### src/rtl/adc_seq_pkg.sv
// adc_seq_pkg: shared types and constants for the ADC conversion sequencer
package adc_seq_pkg;
  typedef enum logic [1:0] {S_IDLE, S_CMD, S_WAIT} state_t;
  localparam int CH_W = 5;
  localparam int DATA_W = 12;
  localparam logic [CH_W-1:0] CH_TEMP = 5'd17;
  function automatic int ptr_w(input int n);
    return (n > 1) ? $clog2(n) : 1;
  endfunction
endpackage

### src/rtl/adc_sequencer_rr_arbiter.sv
// rr_arbiter: round-robin arbiter, search starts one past the last granted requester
//   i_clk, i_rst : clock, asynchronous active-high reset
//   i_req        : request vector
//   i_en         : grant enable
//   o_grant      : one-hot grant, combinational
//   o_ptr        : index of the last granted requester
module rr_arbiter import adc_seq_pkg::*; #(
  parameter int NUM_REQ = 4,
  localparam int PW = ptr_w(NUM_REQ)
) (
  input  logic               i_clk,
  input  logic               i_rst,
  input  logic [NUM_REQ-1:0] i_req,
  input  logic               i_en,
  output logic [NUM_REQ-1:0] o_grant,
  output logic [PW-1:0]      o_ptr
);
  logic [PW-1:0] r_ptr;
  logic [PW-1:0] w_idx;
  logic [PW-1:0] w_j;
  logic          w_any;
  always_comb begin
    w_idx = r_ptr;
    w_j = r_ptr;
    w_any = 1'b0;
    o_grant = '0;
    for (int k = 1; k <= NUM_REQ; k++) begin
      w_j = PW'((int'(r_ptr) + k) % NUM_REQ);
      if (!w_any && i_req[w_j]) begin
        w_any = 1'b1;
        w_idx = w_j;
      end
    end
    o_grant[w_idx] = i_en && w_any;
  end
  // reset points at the last requester so requester 0 wins the first grant
  always_ff @(posedge i_clk or posedge i_rst)
    if (i_rst) r_ptr <= PW'(NUM_REQ - 1);
    else if (i_en && w_any) r_ptr <= w_idx;
  assign o_ptr = r_ptr;
endmodule

### src/rtl/adc_sequencer.sv
// adc_sequencer: shares one modular ADC among NUM_REQ requesters, one conversion at a time
//   clock, reset                       : clock, asynchronous active-high reset
//   req_valid/req_channel/req_ready    : per-requester request, 5-bit channel each, one-hot accept pulse
//   rsp_valid/rsp_data/rsp_timeout     : one-hot result pulse, 12-bit data, abort flag
//   cmd_valid/cmd_channel/cmd_sop/eop  : ADC command stream, cmd_ready backpressure
//   adc_rsp_valid/channel/data         : ADC response stream
//   busy                               : high whenever a conversion is in flight
module adc_sequencer import adc_seq_pkg::*; #(
  parameter int NUM_REQ = 4,
  parameter int TIMEOUT = 1023
) (
  input  logic                    clock,
  input  logic                    reset,
  input  logic [NUM_REQ-1:0]      req_valid,
  input  logic [CH_W*NUM_REQ-1:0] req_channel,
  output logic [NUM_REQ-1:0]      req_ready,
  output logic [NUM_REQ-1:0]      rsp_valid,
  output logic [DATA_W-1:0]       rsp_data,
  output logic                    rsp_timeout,
  output logic                    cmd_valid,
  output logic [CH_W-1:0]         cmd_channel,
  output logic                    cmd_sop,
  output logic                    cmd_eop,
  input  logic                    cmd_ready,
  input  logic                    adc_rsp_valid,
  input  logic [CH_W-1:0]         adc_rsp_channel,
  input  logic [DATA_W-1:0]       adc_rsp_data,
  output logic                    busy
);
  localparam int TW = $clog2(TIMEOUT + 1);
  localparam int PW = ptr_w(NUM_REQ);
  state_t             r_state, w_next;
  logic [CH_W-1:0]    r_ch, w_ch;
  logic [TW-1:0]      r_timer;
  logic [NUM_REQ-1:0] r_rsp_valid, w_grant, w_onehot;
  logic [DATA_W-1:0]  r_rsp_data;
  logic               r_rsp_timeout, w_en, w_match, w_done;
  logic [PW-1:0]      w_ptr;
  // no grant while the previous result is still being presented
  assign w_en = (r_state == S_IDLE) && !(|r_rsp_valid) && !reset;
  rr_arbiter #(.NUM_REQ(NUM_REQ)) u_arb (
    .i_clk(clock), .i_rst(reset), .i_req(req_valid), .i_en(w_en),
    .o_grant(w_grant), .o_ptr(w_ptr)
  );
  always_comb begin
    w_ch = '0;
    for (int i = 0; i < NUM_REQ; i++) w_ch = w_grant[i] ? req_channel[i*CH_W +: CH_W] : w_ch;
    // the pointer only moves on a grant, so it names the owner of the conversion in flight
    w_onehot = '0;
    w_onehot[w_ptr] = 1'b1;
    w_match = adc_rsp_valid && (adc_rsp_channel == r_ch);
    // the timer reaches TIMEOUT on the cycle it would increment from TIMEOUT-1
    w_done = (r_state == S_WAIT) && (w_match || r_timer == TW'(TIMEOUT - 1));
    w_next = (r_state == S_IDLE) ? (|w_grant ? S_CMD : S_IDLE) :
             (r_state == S_CMD)  ? (cmd_ready ? S_WAIT : S_CMD) :
             (w_done ? S_IDLE : S_WAIT);
    req_ready = w_grant;
    cmd_valid = r_state == S_CMD;
    cmd_sop = cmd_valid;
    cmd_eop = cmd_valid;
    cmd_channel = cmd_valid ? r_ch : '0;
    busy = r_state != S_IDLE;
  end
  always_ff @(posedge clock or posedge reset)
    if (reset) begin
      r_state <= S_IDLE;
      r_ch <= '0;
      r_timer <= '0;
      r_rsp_valid <= '0;
      r_rsp_data <= '0;
      r_rsp_timeout <= 1'b0;
    end else begin
      r_state <= w_next;
      r_ch <= |w_grant ? w_ch : r_ch;
      r_timer <= (r_state == S_WAIT) ? TW'(r_timer + 1'b1) : '0;
      r_rsp_valid <= w_done ? w_onehot : '0;
      r_rsp_data <= (w_done && w_match) ? adc_rsp_data : '0;
      r_rsp_timeout <= w_done && !w_match;
    end
  assign rsp_valid = r_rsp_valid;
  assign rsp_data = r_rsp_data;
  assign rsp_timeout = r_rsp_timeout;
endmodule
### config.mk
export PLATFORM = asap7
export DESIGN_NAME = adc_sequencer
export DESIGN_NICKNAME = d
export VERILOG_FILES = /design/src/rtl/adc_seq_pkg.sv /design/src/rtl/adc_sequencer_rr_arbiter.sv /design/src/rtl/adc_sequencer.sv
export SDC_FILE = /design/constraint.sdc
export NUM_CORES = 1
export LEC_CHECK = 0
export ABC_AREA = 1
export BUFFER_PORTS_ARGS = -buffer_cell BUFx2_ASAP7_75t_R
export CORE_AREA = 3 3 8.7 14.5
export CORNER = TC
export CTS_BUF_LIST = BUFx8_ASAP7_75t_R
export DETAILED_ROUTE_END_ITERATION = 10
export DIE_AREA = 0 0 11.7 17.5
export PLACE_DENSITY_LB_ADDON = 0.25
export SYNTH_ARGS = -nofsm -noshare
export SYNTH_HDL_FRONTEND = slang
export SYNTH_SLANG_ARGS = --single-unit
### constraint.sdc
# times in ps, capacitances in fF
create_clock -name clock -period 659 [get_ports clock]
set_clock_uncertainty 5 [all_clocks]
set_input_delay 164.75 -clock clock [delete_from_list [all_inputs] [get_ports clock]]
set_output_delay 164.75 -clock clock [all_outputs]
set_load 1 [all_outputs]
==> results of run 1 <==
## worst max-delay path by stage
stage	cells past startpoint	slack [ps]	from	end
global route	12	49	req_valid[2]	req_ready[3]
floorplan	8	20	reset	req_ready[1]
finish	12	62	req_valid[2]	req_ready[3]
CTS	12	63	req_valid[2]	req_ready[3]
detailed placement	12	63	req_valid[2]	req_ready[3]
global placement	12	66	req_valid[2]	req_ready[3]
## routing by layer
layer	wire [µm]	track usage (%)
M6	0	0
M5	117	4.307
M2	216	7.125
M4	81	2.176
M3	383	9.759
M7	0	0
## cells in the mapped netlist
cell	number	area [µm²]
AND5x1	2	0.2333
AND2x2	21	1.837
AND2x4	1	0.1458
AND3x1	19	1.662
NOR2x1	12	1.050
NAND2x1	37	3.237
NAND3x1	1	0.1604
INVx2	2	0.1166
XNOR2x2	1	0.1604
OAI21x1	15	1.750
AND4x1	7	0.7144
DFFASRHQNx1	36	13.65
AOI21x1	15	1.750
NOR2x2	7	1.021
TIEHIx1	1	0.04374
OA21x2	2	0.2041
AOI211x1	1	0.1750
AO21x1	4	0.3499
INVx4	1	0.08748
BUFx12f	1	0.2624
NAND2x2	8	1.166
BUFx2	4	0.2916
OR4x1	1	0.1021
BUFx6f	3	0.4374
XOR2x2	6	0.9623
INVx1	55	2.406
AND4x2	1	0.1166
OR3x1	4	0.3499
## critical path, delay by kind of cell
kind                   cells  cell delay (ps)
AOI/OAI and AO/OA          1               19
buffers and inverters      3               63
and+or+nand+nor            8              177
## sequential cells by signal, indices dropped and copies added (netlist names)
name,flops
r_ch,5
r_state,2
r_timer,10
rsp_timeout,1
rsp_data,12
u_arb.o_ptr,2
rsp_valid,4
## where the power goes
part	total, mW	internal, mW	switching, mW
sequential	0.0759	0.0633	0.0125
clock	0.0532	0.0316	0.0216
combinational	0.176	0.0644	0.111
total	0.305	0.159	0.145
## area by class of cell
class | instances | share of cell area (%)
flip-flops and latches | 36 | 30.82
clock buffers | 6 | 2.371
tie cells | 36 | 3.556
well taps | 82 | 5.400
multi-input cells | 165 | 38.72
inverters | 58 | 5.894
repair buffers | 78 | 12.97
clock inverters | 2 | 0.2634
## logic make-up after synthesis
logic type / count (synthesis)
AO/OA/AOI/OAI: 37
AND/OR/NAND/NOR: 121
flip-flops: 36
buffers and inverters: 66
XOR/XNOR: 7
other: 1
==> results.md, run 1 <==
- Status: completed
- VDD IR max: 0.003522 V
- ANT nets after route: 0
- Worst R2R Path Depth: 13
- FILL cells: 391
- Max Fclk: 1676 MHz
- Area Growth Syn to Fin: 28.58%
- Slack of the worst reg-to-reg path: 274 ps
- Total CTS buffers: 5
- Final setup violation count: 0
- Setup bufs post-CTS: 0
- Largest family of logic cells by synthesized area: simple AND/OR/NAND/NOR gates
- Dpl cell area: 43.11 µm²
- CTS H-tree depth: 2
- First-pass GRT wire length: 1215 µm
- Mapped cell area: 34.44 µm²
- Register area share after synthesis: 39.63%
- Yosys reg bits: 36
- Critical Path Fanout Max: 10
- Synth Area per Inst: 0.1285 µm²
- Storage element area: 13.65 µm²
- Largest net degree at the start of global routing: 37
- Worst hold slack: 64.98 ps
- Min-Delay Endpoint: r_timer[4]
- Leak pwr: 32.20 nW
- Vias per cell: 5.395
- Starting density of the core: 54.87%
- Max-slew violations: 0
- Simple-gate share of the synthesized area: 34.25%
- Io pins: 75
- Worst skew pair latency: 48 ps
- Post-route cell area: 44.28 µm²
- Worst Tran Pin Value: 105.5 ps
- Compound-Gate Fraction of Synth Area: 12.28%
- Crit end category: output pin
- Gr ovfl total: 0
- Clk buf depth: 2
- Root Buffer: BUFx8
- N_diodes: 0
- Port bufs: 74
- Final WL: 798 µm
- Vias in the first global route: 2593
- RSZ-0062 raised after global routing: false
- Final period util: 90.54%
- Reg2reg start: u_arb.o_ptr[0]
- Cell count after synthesis: 268
- Worst Hold Launch: r_timer[4]
- Dpl ws: 63.30 ps
- R2R Path End: r_ch[4]
- CP Class: primary input to output pin
- Vias post-DR: 2498
- Die X: 11.70 µm
- DR WL/cell: 1.724 µm
- Most frequent cells in the layout: BUFx2, INVx1, NAND2x1
- Share of cells above drive strength 1: 35.70%
- Hold Fails Final Rpt: 0
- Layout Nets: 425
- Commonest non-fill, non-tap cell in the layout: BUFx2
- Tightest Hold Check Type: register to register
- Chip height: 17.50 µm
- CTS tree: done
- Die Area: 204.8 µm²
- Final TNS setup: 0 ps
- Hold buffers post-CTS: 0
- DRC viols: 0
- Post-synth cell types: 28
- WP data arrival: 427 ps
- Hold path depth: 2
- P per Cell Area: 6880 nW/µm²
- Relative slew margins: 67.03%
- Final Non-Filler Cells: 463
- Final Util: 70.55%
- # placed instances: 455
- Routability cong.: 0.5162
- Tmin final: 596.6 ps
- Detailed Place HPWL: 708.5 µm
- Adder-cell share of the synthesized area: 0%
- Worst-path clk slew: 15 ps
- Worst Setup Start Kind: primary input
- Area of the core: 62.77 µm²
- Multi-input gate area: 17.15 µm²
- Xor/xnor share of the synthesized area: 3.260%
- Max cap viols: 0
- Slowest CP cell: NOR2x2
- Slack of the critical path: 62.37 ps
- GRT Util Overall: 4.748%
- Post-cts sizing count: 0
- CP Data Required Time: 489 ps
- Tot Pwr: 0.3046 mW
- Crit-path cells: BUFx2 > INVx1 > NAND2x2 > NAND2x2 > NOR2x1 > NOR2x1 > AOI21x1 > NOR2x2 > NOR2x2 > NAND2x2 > NOR2x2 > BUFx2
- Clk sink count: 36
- DRT iter0 DRCs: 22
- Total iterations of the first detailed-routing run: 3
- Row count: 41
- YS warnings: 1
- Slowest Stage Delay on Critical Path: 28 ps
Note: power is estimated with default switching activity, not from simulation.
==> inputs of run 2 (changes only) <==
--- a/config.mk
+++ b/config.mk
@@ -13,6 +13,7 @@
 export DETAILED_ROUTE_END_ITERATION = 10
 export DIE_AREA = 0 0 11.7 17.5
 export PLACE_DENSITY_LB_ADDON = 0.25
+export REMOVE_ABC_BUFFERS = 1
 export SYNTH_ARGS = -nofsm -noshare
 export SYNTH_HDL_FRONTEND = slang
 export SYNTH_SLANG_ARGS = --single-unit
==> results.md, run 2 (synthesis results as in run 1) <==
- Status: completed
- DR WL/cell: 1.713 µm
- M2 Use GR: 6.880%
- CTS tree: done
- Worst skew pair latency: 47 ps
- Hold Fails Final Rpt: 0
- Critical Path Fanout Max: 7
- Layout Nets: 425
- Largest net degree at the start of global routing: 37
- Worst-path clk slew: 14 ps
- CP top delay family: simple AND/OR/NAND/NOR gates
- Relative slew margins: 67.65%
- Dpl cell area: 43.11 µm²
- Most frequent cells in the layout: BUFx2, INVx1, NAND2x1
- RSZ-0062 raised after global routing: false
- Crit-path cells: BUFx2 > INVx1 > NOR2x2 > NOR2x2 > NAND2x2 > OR3x1 > NAND2x1 > AOI21x1 > NAND2x2 > INVx1 > BUFx2
- Clk buf depth: 2
- Total iterations of the first detailed-routing run: 2
- WP data arrival: 435 ps
- Leak pwr: 32.20 nW
- CP Buf/Inv Count: 4
- Final setup violation count: 0
- Slowest CP cell: NAND2x1
- Vias per cell: 5.413
- Worst Setup Start Kind: primary input
- Max reg flops: 12
- Gr ovfl total: 0
- M3 usage: 10.12%
- DRC viols: 0
- Reg2reg start: u_arb.o_ptr[0]
- Port bufs: 74
- P per Cell Area: 6878 nW/µm²
- VDD IR max: 0.003639 V
- Row count: 41
- GRT Util Overall: 4.798%
- Commonest non-fill, non-tap cell in the layout: BUFx2
- Final period util: 91.81%
- Die Area: 204.8 µm²
- Post-cts sizing count: 0
- Starting density of the core: 54.87%
- Worst Hold Launch: r_timer[2]
- Grt peak-use layer: M3
- Worst Tran Pin Value: 103.5 ps
- N_diodes: 0
- Storage element area: 13.65 µm²
- Final WL: 793 µm
- FILL cells: 372
- Max-slew violations: 0
- Max Fclk: 1653 MHz
- First-pass GRT wire length: 1233 µm
- Tightest Hold Check Type: register to register
- Detailed Place HPWL: 709.3 µm
- Setup bufs post-CTS: 0
- Total CTS buffers: 5
- Routability cong.: 0.5190
- Hold path depth: 2
- Share of cells above drive strength 1: 35.70%
- Worst Setup SP: req_valid[0]
- Multi-input gate area: 17.15 µm²
- Crit end category: output pin
- Area Growth Syn to Fin: 28.58%
- Hold buffers post-CTS: 0
- CTS H-tree depth: 2
- Crit path depth: 11
- Max cap viols: 0
- CP Data Required Time: 489 ps
- Die X: 11.70 µm
- Tmin final: 605.0 ps
- Clk sink count: 36
- Post-route cell area: 44.28 µm²
- DRT iter0 DRCs: 23
- Area of the core: 62.77 µm²
- Slowest Stage Delay on Critical Path: 40 ps
- Root Buffer: BUFx8
- M4 usage: 2.254%
- ANT nets after route: 0
- Vias in the first global route: 2681
- Worst hold slack: 64.34 ps
- Vias post-DR: 2506
- Chip height: 17.50 µm
- Worst R2R Path Depth: 13
- Io pins: 75
- CP Class: primary input to output pin
-- run 2: cell counts in the layout (fill, tap and decap cells not counted) --
No cell type changed its count.
-- run 2: worst register-to-register path: stages, from the launching register on --
cell	delay (ps)
DFFASRHQNx1	56
BUFx3	40
INVx4	32
NAND2x1	21
AOI21x1	38
INVx1	19
NAND2x1	19
AOI21x1	16
NOR2x2	19
NOR2x2	29
NAND2x2	29
NOR2x2	18
AND2x4	22
OAI21x1	11
-- run 2: layer usage --
layer | vias to the layer above | wire (µm)
M3 | 120 | 378
M2 | 1299 | 219
M5 | 2 | 116
M1 | 1010 | -
M4 | 75 | 78
M6 | 0 | 0
M7 | - | 0
-- run 2: cell type report --
class,count,area share (%)
Clock buffer,6,2.371
Clock inverter,2,0.2634
Inverter,58,5.894
Multi-Input combinational cell,165,38.72
Sequential cell,36,30.82
Tap cell,82,5.400
Tie cell,36,3.556
Timing Repair Buffer,78,12.97
-- run 2: worst paths after layout --
check	to	slack [ps]
worst max-delay path	req_ready[1]	54
worst min-delay path	r_timer[2]	64
worst max register to register	r_ch[4]	267
worst min register to register	r_timer[2]	64
max in group asynchronous	u_arb.o_ptr[1]	435
min in group asynchronous	r_ch[0]	162
-- run 2: where the power goes --
part | switching, mW | internal, mW
Sequential | 0.0123 | 0.0634
Clock | 0.0212 | 0.0316
Combinational | 0.112 | 0.0644
Total | 0.145 | 0.159
-- run 2: metrics by stage --
step / util [%] / setup WS (ps) / power, mW / setup TNS (ps) / instances
finish: 70.55 / 53.97 / 0.3046 / 0 / 463
global placement: 68.69 / 59.93 / 0.2513 / 0 / 455
floorplan: - / -9.687 / 0.2264 / -9.687 / 295
global route: 70.55 / 41.18 / 0.3173 / 0 / 463
detailed placement: 68.69 / 55.96 / 0.2532 / 0 / 455
CTS: 70.55 / 55.13 / 0.3064 / 0 / 463
==> inputs of run 3 (changes only) <==
--- a/constraint.sdc
+++ b/constraint.sdc
@@ -3,4 +3,4 @@
 set_clock_uncertainty 5 [all_clocks]
 set_input_delay 164.75 -clock clock [delete_from_list [all_inputs] [get_ports clock]]
 set_output_delay 164.75 -clock clock [all_outputs]
-set_load 1 [all_outputs]
+set_load 0.5 [all_outputs]
==> results.md, run 3 (synthesis results as in run 1) <==
- Die X: 11.70 µm
- WP data arrival: 433 ps
- Worst Setup SP: req_valid[0]
- P per Cell Area: 6819 nW/µm²
- DR WL/cell: 1.717 µm
- DRC viols: 0
- Worst Setup Start Kind: primary input
- Vias in the first global route: 2665
- Crit end category: output pin
- Slowest CP cell: NAND2x1
- Vias post-DR: 2513
- Status: completed
- RSZ-0062 raised after global routing: false
- Clk sink count: 36
- CP Data Required Time: 489 ps
- Detailed Place HPWL: 706.6 µm
- Worst skew pair latency: 48 ps
- Post-cts sizing count: 0
- Max-slew violations: 0
- Area Growth Syn to Fin: 28.37%
- Final period util: 91.45%
- Relative slew margins: 68.04%
- Hold Fails Final Rpt: 0
- CTS tree: done
- Worst R2R Path Depth: 11
- Commonest non-fill, non-tap cell in the layout: BUFx2
- R2R Path End: r_ch[4]
- Hold buffers post-CTS: 0
- CTS H-tree depth: 2
- Worst hold slack: 64.72 ps
- Layout Nets: 425
- Root Buffer: BUFx8
- Final Util: 70.43%
- Max reg flops: 12
- Clk buf depth: 2
- Routability cong.: 0.5191
- DRT iter0 DRCs: 34
- Critical Path Fanout Max: 7
- First-pass GRT wire length: 1222 µm
- Final WL: 795 µm
- Reg2reg start: u_arb.o_ptr[0]
- Worst-path clk slew: 15 ps
- Chip height: 17.50 µm
- Final setup violation count: 0
- Total CTS buffers: 5
- Crit-path cells: BUFx2 > INVx1 > NOR2x2 > NOR2x2 > NAND2x2 > OR3x1 > NAND2x1 > INVx2 > NAND2x2 > NOR2x2 > BUFx2
- Total iterations of the first detailed-routing run: 3
- Slowest Stage Delay on Critical Path: 40 ps
- N_diodes: 0
- Area of the core: 62.77 µm²
- VDD IR max: 0.004134 V
- Slack of the worst reg-to-reg path: 268 ps
- Tightest Hold Check Type: register to register
- CP Class: primary input to output pin
- Max cap viols: 0
- Setup bufs post-CTS: 0
- Vias per cell: 5.428
- Largest net degree at the start of global routing: 37
- Tot Pwr: 0.3014 mW
- Gr ovfl total: 0
- Share of cells above drive strength 1: 35.70%
- Most frequent cells in the layout: BUFx2, INVx1, NAND2x1
- GRT Util Overall: 4.751%
- Cell repeated most along the worst path: NOR2x2
- Die Area: 204.8 µm²
- Leak pwr: 32.08 nW
- Starting density of the core: 54.87%
- Worst setup path end: req_ready[3]
- Row count: 41
- Max Fclk: 1659 MHz
- Io pins: 75
- ANT nets after route: 0
- Tmin final: 602.7 ps
- Port bufs: 74
- Worst Tran Pin Value: 102.3 ps
[run 3: cell types whose count changed in the layout (fill, tap and decap cells not counted), sizes merged]
| cell | previous run | this run |
|---|---|---|
| BUF | 84 | 83 |
| INV | 60 | 61 |
[run 3: routing by layer]
| layer | wire length, µm | global-route usage, % | part of all wire [%] |
|---|---|---|---|
| M2 | 211 | 6.747 | 27 |
| M3 | 381 | 9.975 | 48 |
| M4 | 85 | 2.195 | 11 |
| M5 | 117 | 4.442 | 15 |
| M6 | 0 | 0 | 0 |
| M7 | 0 | 0 | 0 |
[run 3: worst min-delay path by stage]
stage	cells after the start	slack, ps	from	endpoint
2_1_floorplan	2	62	r_timer[4]	r_timer[4]
3_3_place_gp	2	64	r_timer[4]	r_timer[4]
3_5_place_dp	2	65	r_timer[2]	r_timer[2]
4_1_cts	2	65	r_timer[2]	r_timer[2]
5_1_grt	2	67	r_timer[4]	r_timer[4]
6_report	2	65	r_timer[4]	r_timer[4]
[run 3: area by class of cell]
cell class / instances / area, µm²
Multi-Input combinational cell: 165 / 17.15
Timing Repair Buffer: 78 / 5.745
Clock buffer: 5 / 0.8748
Sequential cell: 36 / 13.65
Clock inverter: 3 / 0.2187
Inverter: 58 / 2.610
Fill cell: 373 / 18.56
Tap cell: 82 / 2.391
Tie cell: 36 / 1.575
[run 3: through the flow]
step / setup WS (ps) / setup TNS, ps / cell area [µm²] / std cells
6_report: 56.32 / 0 / 44.21 / 463
5_1_grt: 45.76 / 0 / 44.21 / 463
4_1_cts: 57.00 / 0 / 44.21 / 463
3_5_place_dp: 57.38 / 0 / 43.11 / 455
3_3_place_gp: 61.11 / 0 / 43.11 / 455
2_1_floorplan: -8.399 / -8.399 / 34.98 / 295
[run 3: worst max-delay path, delay by kind of cell]
family	cells	cell delay [ps]
and+or+nand+nor	7	175
buffers and inverters	4	90
[run 3: power by group]
group	internal, mW	switching (mW)	total, mW
registers	0.0633	0.0125	0.0758
logic	0.0644	0.111	0.175
clock network	0.0275	0.0232	0.0507
